## config.mk

```make
export PLATFORM = ihp-sg13g2
export DESIGN_NAME = counter_bank
export DESIGN_NICKNAME = d
export VERILOG_FILES = /design/src/rtl/counter_bank.sv
export SDC_FILE = /design/constraint.sdc
export NUM_CORES = 1
export LEC_CHECK = 0
export BUFFER_PORTS_ARGS = -buffer_cell sg13g2_buf_4
export CORE_ASPECT_RATIO = 1.75
export CORE_MARGIN = 25
export CORE_UTILIZATION = 37
export CTS_CLUSTER_DIAMETER = 40
export CTS_CLUSTER_SIZE = 8
export DETAILED_ROUTE_END_ITERATION = 16
export PLACE_DENSITY_LB_ADDON = 0.05
export SLEW_MARGIN = 20
export SYNTH_ARGS = -nofsm -noshare
export SYNTH_HDL_FRONTEND = slang
export SYNTH_SLANG_ARGS = --single-unit
```

## constraint.sdc

```tcl
create_clock -name clk_i -period 2.4 [get_ports clk_i]
set_clock_uncertainty 0.15 [all_clocks]
set_input_delay 0.12 -clock clk_i [delete_from_list [all_inputs] [get_ports clk_i]]
set_output_delay 0.12 -clock clk_i [all_outputs]
set_load 0.1 [all_outputs]
```

## src/rtl/counter_bank.sv

```systemverilog
// -----------------------------------------------------------------------------
// counter_bank
//
// A bank of CHANNELS counters driven by one shared free-running prescaler.
// Every 2^LOG2DELAY enabled cycles the prescaler raises an advance strobe.
// On that strobe channel i steps by i+1, up or down. Each channel either wraps
// or saturates at its limit. Any channel can be loaded on its own, and each
// channel keeps a sticky overflow/underflow flag.
//
// Ports
//   clk_i        rising-edge clock for all state
//   rst_i        synchronous active-high reset; overrides every other input
//   en_i         prescaler enable
//   dir_i        1 = count up, 0 = count down (all channels, sampled on advance)
//   load_i       load strobe for the channel selected by ch_sel_i
//   ch_sel_i     channel index used by load_i and count_sel_o
//   load_val_i   value written by a load
//   clr_flags_i  clears all overflow flags (a new event in the same cycle wins)
//   tick_o       one-cycle pulse in the cycle after an advance
//   count_o      all counters; channel i sits at [i*BITS +: BITS]
//   count_sel_o  count of channel ch_sel_i; 0 when ch_sel_i is out of range
//   ovf_flags_o  sticky per-channel overflow/underflow flags
//   parity_o     XOR of all count_o bits, registered (one cycle behind count_o)
// -----------------------------------------------------------------------------
module counter_bank #(
   parameter int CHANNELS  = 4,
   parameter int BITS      = 4,
   parameter int LOG2DELAY = 22,
   parameter bit SATURATE  = 1'b0,
   localparam int SEL_W    = (CHANNELS > 1) ? $clog2(CHANNELS) : 1
) (
   input  logic                     clk_i,
   input  logic                     rst_i,
   input  logic                     en_i,
   input  logic                     dir_i,
   input  logic                     load_i,
   input  logic [SEL_W-1:0]         ch_sel_i,
   input  logic [BITS-1:0]          load_val_i,
   input  logic                     clr_flags_i,
   output logic                     tick_o,
   output logic [CHANNELS*BITS-1:0] count_o,
   output logic [BITS-1:0]          count_sel_o,
   output logic [CHANNELS-1:0]      ovf_flags_o,
   output logic                     parity_o
);

   logic [LOG2DELAY-1:0] presc_q, presc_d;
   logic                 adv;
   logic [BITS-1:0]      cnt_q [CHANNELS];
   logic [BITS-1:0]      cnt_d [CHANNELS];
   logic [CHANNELS-1:0]  ovf_q, ovf_d;
   logic                 tick_q;
   logic                 parity_q;

   // Prescaler: advance fires in the last cycle of each enabled period.
   always_comb begin
      presc_d = en_i ? presc_q + LOG2DELAY'(1) : presc_q;
      adv     = en_i & (&presc_q);
   end

   // Per-channel next state. Sums are formed one bit wider than the counter so
   // the top bit is the carry (up) or the borrow (down), which is exactly the
   // overflow/underflow event.
   always_comb begin
      logic [BITS:0] step;
      logic [BITS:0] sum;
      logic [BITS:0] diff;
      logic          evt;
      // NOTE: every variable gets a default before any branch so no path
      // leaves it unassigned, which would otherwise infer a latch.
      step  = '0;
      sum   = '0;
      diff  = '0;
      evt   = 1'b0;
      ovf_d = '0;
      for (int i = 0; i < CHANNELS; i++) begin
         step     = (BITS+1)'(i + 1);
         sum      = {1'b0, cnt_q[i]} + step;
         diff     = {1'b0, cnt_q[i]} - step;
         evt      = 1'b0;
         cnt_d[i] = cnt_q[i];
         // A load takes priority over an advance and suppresses its event.
         // Out-of-range indices never match any channel, so they are ignored.
         if (load_i && (ch_sel_i == SEL_W'(i))) begin
            cnt_d[i] = load_val_i;
         end else if (adv) begin
            if (dir_i) begin
               evt      = sum[BITS];
               cnt_d[i] = (SATURATE && sum[BITS]) ? '1 : sum[BITS-1:0];
            end else begin
               evt      = diff[BITS];
               cnt_d[i] = (SATURATE && diff[BITS]) ? '0 : diff[BITS-1:0];
            end
         end
         ovf_d[i] = (ovf_q[i] & ~clr_flags_i) | evt;
      end
   end

   // NOTE: state is updated with non-blocking assignments so every flop
   // samples the pre-edge values, independent of statement order.
   always_ff @(posedge clk_i) begin
      if (rst_i) begin
         presc_q  <= '0;
         tick_q   <= 1'b0;
         parity_q <= 1'b0;
         ovf_q    <= '0;
         // NOTE: the counter array is a set of flops, not a RAM, so it is
         // reset element by element like any other register.
         for (int i = 0; i < CHANNELS; i++) begin
            cnt_q[i] <= '0;
         end
      end else begin
         presc_q  <= presc_d;
         tick_q   <= adv;
         parity_q <= ^count_o;
         ovf_q    <= ovf_d;
         cnt_q    <= cnt_d;
      end
   end

   for (genvar g = 0; g < CHANNELS; g++) begin : g_pack
      assign count_o[g*BITS +: BITS] = cnt_q[g];
   end

   // Read-back mux; falls through to 0 when ch_sel_i names no channel.
   always_comb begin
      count_sel_o = '0;
      for (int i = 0; i < CHANNELS; i++) begin
         if (ch_sel_i == SEL_W'(i)) begin
            count_sel_o = cnt_q[i];
         end
      end
   end

   assign tick_o      = tick_q;
   assign ovf_flags_o = ovf_q;
   assign parity_o    = parity_q;

endmodule

```

-- Word-level counts from Yosys, hierarchy flattened
Cells that the tools add are included.
- output and inout bits: 26
- bits in registers: 44
- muxes and demuxes: 28
- reduce and logical (&&, ||, !) cells: 11
- eq/ne operators: 3
- bitwise gates (word level): 10
- add/subtract/negate cells: 9
- operators by type and width (operator ; number):
    two-way mux 4 bit ; 16
    adder 22 x 1 -> 22 bit (second input constant) ; 1
    AND reduction 22 bit ; 1
    parity 16 bit ; 1
    two-way mux 1 bit ; 12
    adder 4 x 2 -> 5 bit (second input constant) ; 2
    subtractor 4 x 2 -> 5 bit (second input constant) ; 2
    nonzero test 2 bit ; 4
    adder 4 x 1 -> 5 bit (second input constant) ; 1
    adder 4 x 3 -> 5 bit (second input constant) ; 1
    bitwise AND 1 bit ; 5
    subtractor 4 x 1 -> 5 bit (second input constant) ; 1
    subtractor 4 x 3 -> 5 bit (second input constant) ; 1
    equality test 2 bit (second input constant) ; 2
    logical AND 1 bit ; 4
    OR 1 bit ; 4
    equality test 2 x 1 -> 1 bit (second input constant) ; 1
    zero test 2 bit ; 1
    NOT 1 bit ; 1

-- Logic depth before layout (Yosys ltp)
Gate-level depths: netlist (run 1).
- depth in word-level cells: 5
- gate-level depth with buffers: 7
- mapped depth without buffers: 5

-- Least setup slack after synthesis (run 1)
OpenSTA, ideal clock, no wires.
- path type: reg2reg
- start: register presc_q[0]
- end: register presc_q[17]
- stages on the path, launching flop included: 7
- clock period less this slack: 1570 ps
- setup time: 121 ps
- path slack: 830 ps
- arrival: 1298 ps
- path through: dfrbpq_1 > nand4_1 > nor4_2 > buf_8 > nand4_1 > xor2_1 > nor2_1
- word-level cells in the longest chain between the ends: 1
- RTL lines (element ; line ; text):
    start: declaration ; 47 ; logic [LOG2DELAY-1:0] presc_q, presc_d;
    start signal: assignment ; 113 ; presc_q <= presc_d;
    adder 22 x 1 -> 22 bit ; 57 ; presc_d = en_i ? presc_q + LOG2DELAY'(1) : presc_q;
Every way passes these cells.
A chain may end at the register's enable or synchronous reset.

-- Final worst setup path (run 1)
Same ends and word-level chain as after synthesis.

==> impl_metrics.env, run 1 <==
export IMPL_hold_start="en_i"
export IMPL_hold_viol=0
export IMPL_h_tree_depth=3
export IMPL_drv_slew=0
export IMPL_worst_path_max_fanout=8
export IMPL_cts_hold_buffers=3
export IMPL_worstSetupStartpoint="presc_q[0]"
export IMPL_die_y_microns=196
export IMPL_drv_cap=0
export IMPL_cts_resized=0
export IMPL_fin_util=0.473
export IMPL_finalPower_uw=1740
export IMPL_post_cts_setup_buffers=0
export IMPL_fin_crit_ns=1.77
export IMPL_ys_seq_elements=44
export IMPL_grt_max_degree=9
export IMPL_syn_to_final_growth_pct=24.6
export IMPL_vias=1905
export IMPL_dpl_cell_area_sq_um=5360
export IMPL_drc=0
export IMPL_wl_metal3_microns=3310
export IMPL_critPathSlowestCell="nor4_2"
export IMPL_synthCells=258
export IMPL_num_nets_final=364
export IMPL_wl_metal4_microns=107
export IMPL_synth_avg_cell_area_sq_um=17.5
export IMPL_cpPeakStageDelay_ns=0.39
export IMPL_place_hpwl_microns=6880
export IMPL_cts_sinks=44
export IMPL_ys_seq_area_frac=0.476
export IMPL_wl_microns=8740
export IMPL_rsz0062_at_grt="no"
export IMPL_hp_class="input pin to register"
export IMPL_grt_usage=0.0492
export IMPL_power_density_nw_per_um2=308
export IMPL_cts_made_buffers=9
export IMPL_netlist_area_sq_um=4530
export IMPL_max_slew_margin=0.839
export IMPL_ys_warn_count=1
export IMPL_grt_pass1_wl_microns=13800
export IMPL_p_leak_uw=0.417
export IMPL_cts_root_buffer="buf_8"
export IMPL_cts_tree="built"
export IMPL_fp_dieW_microns=134
export IMPL_path_class="register to register"
export IMPL_peakVddDrop_uv=1600
export IMPL_clockBufferDepth=2
export IMPL_first_pass_iters=4
export IMPL_die_area_sq_um=26200
export IMPL_num_rows=38
export IMPL_fmax_mhz=566
export IMPL_tightest_slew_ns=0.403
export IMPL_crit_required_ns=2.30
export IMPL_io_pins=38
export IMPL_outcome="completed"
export IMPL_cts_clk_slew_worst_paths_ns=0.03
export IMPL_cp_top_family="simple AND/OR/NAND/NOR gates"
export IMPL_crit_buf_inv=1
export IMPL_io_buffers=37
export IMPL_post_route_period_util=0.736
export IMPL_grt_antenna_before_repair=0
export IMPL_nFillCells=726
export IMPL_multiInputGateArea_sq_um=2230
export IMPL_initial_core_util=0.380
export IMPL_drive_gt1_frac=0.138
export IMPL_tapCellCount=0
export IMPL_clk_latency_ns=0.18
export IMPL_overflow=0
export IMPL_seq_area_sq_um=2160
export IMPL_finalSetupTns_ns=0
export IMPL_fp_coreArea_sq_um=11900
export IMPL_gp_congestion=0.492
export IMPL_end_kind="register"
export IMPL_wl_per_cell_microns=24.7
export IMPL_viasPerCell=5.38
export IMPL_reg2reg_from="presc_q[0]"
export IMPL_crit_chain="nand4_1, nor4_2, buf_1, nand4_1, xor2_1, nor2_1"
export IMPL_fin_area_sq_um=5640
export IMPL_start_kind="register"
export IMPL_diodes=0
export IMPL_arrival_ns=1.67
export IMPL_setup_violations=0
export IMPL_final_cell_mix="dfrbpq_1 (44), tiehi (44), buf_4 (37)"
export IMPL_metal2_length_microns=5320
export IMPL_grt_pass1_vias=2002
export IMPL_final_antenna_net_count=0
export IMPL_yosysUniqueCellTypes=28
export IMPL_drv_fanout=0
export IMPL_first_iter_violations=85
export IMPL_path_common_cell="nand4_1"
tightest hold or removal path, stage by stage:
cell     delay (ns)
buf_4          0.06
xnor2_1        0.09
nor2_1         0.03
cells in the mapped netlist:
cell      instances  area [sq um]
nor4_2            1          21.8
or2_1             4          36.3
or2_2             1          10.9
nand3_1          15           136
nand3b_1          2          25.4
buf_8             1          23.6
nand2_1          12          87.1
nand4_1           7          76.2
inv_1             3          16.3
and2_1           11          99.8
mux4_1            4           152
nor3_1            3          27.2
dfrbpq_1         44          2160
a21oi_1          14           127
xor2_1           31           450
buf_1            11          79.8
a22oi_1           1          10.8
xnor2_1          23           334
mux2_1            4          72.6
nand2_2           1          10.9
nor2_1           26           189
tiehi             1          7.26
buf_2             2          18.1
and3_1            3          38.1
and4_1            4          58.1
nor2b_1           2          18.1
nand2b_1          6          54.4
o21ai_1          21           191
sequential cells by signal, indices dropped and copies added, names as in the netlist:
register,flops
presc_q,22
tick_o,1
parity_o,1
ovf_flags_o,4
count_o,16
per-layer routing:
metal,vias up,global-route usage,share of wire
Metal1,1059,-,-
Metal2,828,0.137,0.61
Metal3,18,0.0674,0.38
Metal4,0,0,0.012
Metal5,-,0,0
final timing paths:
check	end	slack, ns	cells after the start
worst max-delay path	presc_q[17]	0.63	6
worst min-delay path	presc_q[0]	0.01	3
worst max register to register	presc_q[17]	0.63	6
worst min register to register	ovf_flags_o[0]	0.16	2
metrics by stage:
step	hold WS (ns)	setup slack [ns]	std cells
final	0.0119	0.633	354
after CTS	0.00579	0.605	354
after floorplan	0.0918	0.830	301
after global routing	0.00176	0.484	354
after global placement	0.143	0.701	338
after detailed placement	0.161	0.612	338
cell type report:
class                      instances  share of cell area
timing repair buffer              54               0.122
clock buffer                       9              0.0376
tie                               44              0.0566
sequential                        44               0.382
inverter                           3             0.00290
multi-input combinational        196               0.395
clock inverter                     4             0.00386
cells by family (layout without fill, tap and decap cells):
| kind of cell | Yosys count | after routing | synth area share |
|---|---|---|---|
| AND/OR/NAND/NOR | 98 | 98 | 0.196 |
| XOR/XNOR | 54 | 54 | 0.173 |
| flip-flops | 44 | 44 | 0.476 |
| AO/OA/AOI/OAI | 36 | 36 | 0.0725 |
| buffers and inverters | 17 | 70 | 0.0305 |
| multiplexers | 8 | 8 | 0.0497 |
| other | 1 | 44 | 0.00160 |
where the power goes:
| group | switching, uW | internal, uW | total, uW |
|---|---|---|---|
| combinational | 142 | 80.1 | 222 |
| clock | 193 | 280 | 474 |
| sequential | 17.7 | 1020 | 1040 |
(Power assumes the default switching activity.)
==> run 2, diff against run 1 <==
- ABC_AREA: unset -> 1
- clock period: 2.4 -> 1.5 ns (I/O delays scaled with it)
==> impl_metrics.env, run 2 <==
export IMPL_viasPerCell=5.38
export IMPL_max_slew_margin=0.883
export IMPL_drv_fanout=0
export IMPL_num_rows=38
export IMPL_drv_slew=0
export IMPL_clkPwrFrac=0.277
export IMPL_arrival_ns=1.55
export IMPL_netlist_top_cells_area="dfrbpq_1 (47%), nand2_1 (9.1%), nor2_1 (6.9%)"
export IMPL_seqPwrFrac=0.589
export IMPL_fin_crit_ns=1.65
export IMPL_io_pins=38
export IMPL_io_buffers=37
export IMPL_initial_core_util=0.384
export IMPL_clockBufferDepth=2
export IMPL_ys_warn_count=1
export IMPL_grt_usage=0.0553
export IMPL_hold_viol=0
export IMPL_synth_common_cells="nand2_1 (58), dfrbpq_1 (44), nor2_1 (44)"
export IMPL_vias=2524
export IMPL_diodes=0
export IMPL_setup_violations=22
export IMPL_peakVddDrop_uv=6530
export IMPL_grt_max_degree=9
export IMPL_synthCells=338
export IMPL_yosysMostFrequentCell="nand2_1"
export IMPL_hold_end="count_o[13]"
export IMPL_synth_top_area_cell="dfrbpq_1"
export IMPL_drive_gt1_frac=0.183
export IMPL_place_ws_ns=-0.132
export IMPL_final_antenna_net_count=0
export IMPL_fmax_mhz=607
export IMPL_swShare=0.212
export IMPL_hp_class="input pin to register"
export IMPL_ys_seq_area_frac=0.465
export IMPL_ys_seq_elements=44
export IMPL_p_leak_uw=0.391
export IMPL_synth_avg_cell_area_sq_um=13.7
export IMPL_fin_hold_ws_ns=0.0206
export IMPL_gp_congestion=0.541
export IMPL_p_int_uw=2220
export IMPL_first_pass_iters=6
export IMPL_grt_pass1_vias=2445
export IMPL_tightest_slew_ns=0.294
export IMPL_path_class="register to register"
export IMPL_wl_per_cell_microns=21.8
export IMPL_cts_clk_slew_worst_paths_ns=0.03
export IMPL_power_density_nw_per_um2=456
export IMPL_final_cell_mix="nand2_1 (50), tiehi (44), inv_1 (41), nor2_1 (41), buf_4 (38)"
export IMPL_tapCellCount=0
export IMPL_wl_microns=10200
export IMPL_outcome="finished, violations left"
export IMPL_hold_start="load_val_i[1]"
export IMPL_die_y_microns=198
export IMPL_combinationalPowerShare=0.134
export IMPL_clk_latency_ns=0.18
export IMPL_yosysUniqueCellTypes=25
export IMPL_crit_required_ns=1.40
export IMPL_grt_pass1_wl_microns=15900
export IMPL_r2r_slack_ns=-0.15
export IMPL_cts_root_buffer="buf_8"
export IMPL_netlist_area_sq_um=4630
export IMPL_h_tree_depth=3
export IMPL_largest_register="presc_q"
export IMPL_violations="negative setup slack"
export IMPL_overflow=0
export IMPL_fin_ws_ns=-0.148
export IMPL_grt_antenna_before_repair=0
export IMPL_post_synth_top_area_fraction=0.465
export IMPL_start_kind="register"
export IMPL_place_hpwl_microns=8000
export IMPL_r2r_cells=13
export IMPL_post_route_period_util=1.10
export IMPL_finalNonFillerCells=469
export IMPL_num_nets_final=477
export IMPL_syn_to_final_growth_pct=33.1
export IMPL_end_kind="register"
export IMPL_worst_path_max_fanout=3
export IMPL_cts_made_buffers=9
export IMPL_rsz0062_at_grt="yes"
export IMPL_p_sw_uw=596
export IMPL_cts_sinks=44
export IMPL_die_area_sq_um=26600
export IMPL_largest_reg_flops=22
export IMPL_first_iter_violations=101
export IMPL_drc=0
export IMPL_reg2reg_to="presc_q[21]"
export IMPL_hold_depth=3
export IMPL_dpl_cell_count=442
export IMPL_cts_tree="built"
export IMPL_drv_cap=0
export IMPL_synth_flop_cell="dfrbpq_1"
export IMPL_mostFrequentLayoutCell="nand2_1"
export IMPL_fp_dieW_microns=135
export IMPL_reg2reg_from="presc_q[0]"
export IMPL_fp_coreArea_sq_um=12100
==> run 2: logic make-up (layout without fill, tap and decap cells) <==
kind of cell              Yosys count  count (layout)  share of synthesized area
buffers and inverters              48             136                     0.0654
xor gates and xnor gates           14              14                     0.0439
AOI/OAI and AO/OA                  56              56                      0.112
and+or+nand+nor                   175             175                      0.311
DFF                                44              44                      0.465
other                               1              44                    0.00157
==> run 2: worst max path at each step <==
stage                     from              to  slack (ns)  depth (start not counted)
global route        presc_q[0]      count_o[1]       -0.32                         13
detailed placement  presc_q[2]     presc_q[21]       -0.13                         11
global placement    presc_q[0]  ovf_flags_o[3]       -0.09                         11
CTS                 presc_q[0]      count_o[2]       -0.12                         13
finish              presc_q[0]     presc_q[21]       -0.15                         13
floorplan           presc_q[0]      count_o[7]       -0.12                         11
==> run 2: power groups by stage <==
stage / Clock (uW) / Combinational [uW] / Sequential, uW
final: 779 / 377 / 1660
after detailed placement: 0 / 366 / 1670
after CTS: 804 / 374 / 1660
after global placement: 0 / 367 / 1670
after global routing: 851 / 410 / 1660
after floorplan: 0 / 166 / 1760
==> run 2: area by class of cell <==
cell class,instances,area [sq um]
clock buffers,11,227
clock inverters,4,21.8
fillers,752,5900
inverters,38,212
multi-input cells,245,2250
flip-flops and latches,44,2170
tie cells,44,319
repair buffers,83,969
==> run 2: repair_timing <==
| item | CTS | global route |
|---|---|---|
| hold buffers | 3 | 0 |
| setup endpoints to repair | 22 | 26 |
| endpoints found under the hold margin | 10 | 0 |
| pin swaps | 3 | 6 |
| setup buffers | 4 | 7 |
| gates resized for setup | 8 | 17 |
==> run 2: through the flow <==
step	power, uW	area, sq um	util	setup TNS (ns)
finish	2810	6170	0.511	-2.36
global route	2920	6170	0.511	-6.15
CTS	2840	6030	0.500	-1.79
detailed placement	2040	5670	0.470	-2.09
global placement	2040	5670	0.470	-1.37
floorplan	1930	4960	-	-1.50
==> run 2: worst max-delay path, cell delays in order, from the launching register on <==
cell	delay, ns
dfrbpq_2	0.19
nand2_2	0.06
nor2_2	0.06
nand4_1	0.11
buf_2	0.11
nor3_2	0.10
nand4_1	0.15
nor3_2	0.11
buf_1	0.09
buf_2	0.09
nand2_2	0.10
nor3_2	0.12
nor2_1	0.05
nor2_1	0.05
==> run 2: per-layer routing <==
layer | track usage | routed length [microns] | vias to the layer above | part of all wire
Metal5 | 0 | 0 | - | 0
Metal3 | 0.0726 | 3780 | 51 | 0.37
Metal2 | 0.156 | 6030 | 1115 | 0.59
Metal1 | - | - | 1358 | -
Metal4 | 0.00206 | 415 | 0 | 0.041
==> run 3, diff against run 2 <==
- clock period: 1.5 -> 2 ns (I/O delays scaled with it)
==> impl_metrics.env, run 3 (synthesized netlist as in run 2, its figures left out) <==
export IMPL_outcome="completed"
export IMPL_final_cell_mix="nand2_1 (58), nor2_1 (44), dfrbpq_1 (44), tiehi (44), inv_1 (42)"
export IMPL_drv_cap=0
export IMPL_die_y_microns=198
export IMPL_clk_latency_ns=0.18
export IMPL_io_buffers=37
export IMPL_tightest_slew_ns=0.234
export IMPL_hold_start="clr_flags_i"
export IMPL_wl_per_cell_microns=21.6
export IMPL_initial_core_util=0.384
export IMPL_arrival_ns=1.73
export IMPL_end_kind="register"
export IMPL_drive_gt1_frac=0.120
export IMPL_crit_chain="nand2_2, inv_1, nand4_1, nor3_2, nand4_1, nor3_2, nand3_1, buf_2, buf_1, nand2_2, nand2_1, a21oi_1"
export IMPL_vias=2353
export IMPL_largest_reg_flops=22
export IMPL_cpPeakStageDelay_ns=0.21
export IMPL_finalNonFillerCells=443
export IMPL_setup_violations=0
export IMPL_grt_pass1_vias=2363
export IMPL_worstSetupStartpoint="presc_q[1]"
export IMPL_start_kind="register"
export IMPL_syn_to_final_growth_pct=25.4
export IMPL_post_route_period_util=0.917
export IMPL_grt_max_degree=9
export IMPL_cts_sinks=44
export IMPL_peakVddDrop_uv=3220
export IMPL_gp_congestion=0.534
export IMPL_metal2_length_microns=5580
export IMPL_wl_metal3_microns=3800
export IMPL_cts_tree="built"
export IMPL_crit_required_ns=1.90
export IMPL_drv_fanout=0
export IMPL_fp_coreArea_sq_um=12100
export IMPL_cts_clk_slew_worst_paths_ns=0.03
export IMPL_fp_dieW_microns=135
export IMPL_fin_crit_ns=1.83
export IMPL_critPathSlowestCell="dfrbpq_1"
export IMPL_grt_pass1_wl_microns=15300
export IMPL_power_density_nw_per_um2=359
export IMPL_fin_hold_ws_ns=0.0252
export IMPL_num_rows=38
export IMPL_grt_antenna_before_repair=0
export IMPL_diodes=0
export IMPL_worst_path_max_fanout=8
export IMPL_largest_register="presc_q"
export IMPL_mostFrequentLayoutCell="nand2_1"
export IMPL_grt_usage=0.0528
export IMPL_hp_class="input pin to register"
export IMPL_die_area_sq_um=26600
export IMPL_viasPerCell=5.31
export IMPL_place_hpwl_microns=7660
export IMPL_max_slew_margin=0.907
export IMPL_drc=0
export IMPL_h_tree_depth=3
export IMPL_cts_made_buffers=9
export IMPL_wl_microns=9570
export IMPL_clockBufferDepth=2
export IMPL_num_nets_final=453
export IMPL_first_iter_violations=155
export IMPL_drv_slew=0
export IMPL_tapCellCount=0
export IMPL_overflow=0
export IMPL_first_pass_iters=4
export IMPL_cts_root_buffer="buf_8"
export IMPL_p_leak_uw=0.413
export IMPL_wl_metal4_microns=188
export IMPL_dpl_cell_count=423
export IMPL_finalSetupTns_ns=0
export IMPL_fmax_mhz=545
export IMPL_reg2reg_from="presc_q[1]"
export IMPL_path_class="register to register"
export IMPL_hold_viol=0
export IMPL_final_antenna_net_count=0
export IMPL_io_pins=38
[run 3: cell count changes in the layout (fill, tap and decap cells not counted), sizes merged]
cell / change
buf: -26
[run 3: cell type report]
class                      instances  area [sq um]
clock buffer                       9           212
tie                               44           319
fill                             758          6260
timing repair buffer              59           726
multi-input combinational        245          2170
sequential                        44          2160
clock inverter                     4          21.8
inverter                          38           207
[run 3: per-stage QoR]
stage	power [uW]	area [sq um]	setup slack [ns]	util
final	2090	5810	0.165	0.481
after detailed placement	1520	5500	0.143	0.455
after global routing	2170	5810	-0.00315	0.481
after CTS	2110	5780	0.127	0.479
after floorplan	1440	4940	0.349	-
after global placement	1520	5500	0.206	0.455
[run 3: report_power, final]
| part | internal (uW) | total [uW] | switching (uW) |
|---|---|---|---|
| logic | 86.5 | 274 | 187 |
| clock network | 337 | 572 | 235 |
| registers | 1220 | 1240 | 18.4 |
[run 3: repair_timing]
action	CTS	global route
endpoints found under the setup margin	0	3
endpoints found under the hold margin	6	0
setup buffers	0	4
hold buffers	3	0
resized for setup	0	0
[run 3: critical path: cells and delay by family, from the launching register on]
family / cells / cell delay, ns
simple gates: 8 / 0.96
compound gates: 1 / 0.07
flops: 1 / 0.21
buf+inv: 3 / 0.32
[run 3: final timing paths]
kind                                       end  slack, ns  cells past startpoint
worst max-delay path                count_o[2]       0.17                     12
worst min-delay path            ovf_flags_o[0]       0.03                      4
worst max register to register      count_o[2]       0.17                     12
worst min register to register      presc_q[2]       0.14                      2
[run 3: metal layers]
metal / vias up / global-route usage / part of all wire
Metal5: - / 0 / 0
Metal4: 0 / 0 / 0.020
Metal3: 34 / 0.0725 / 0.40
Metal2: 1011 / 0.147 / 0.58
Metal1: 1308 / - / -
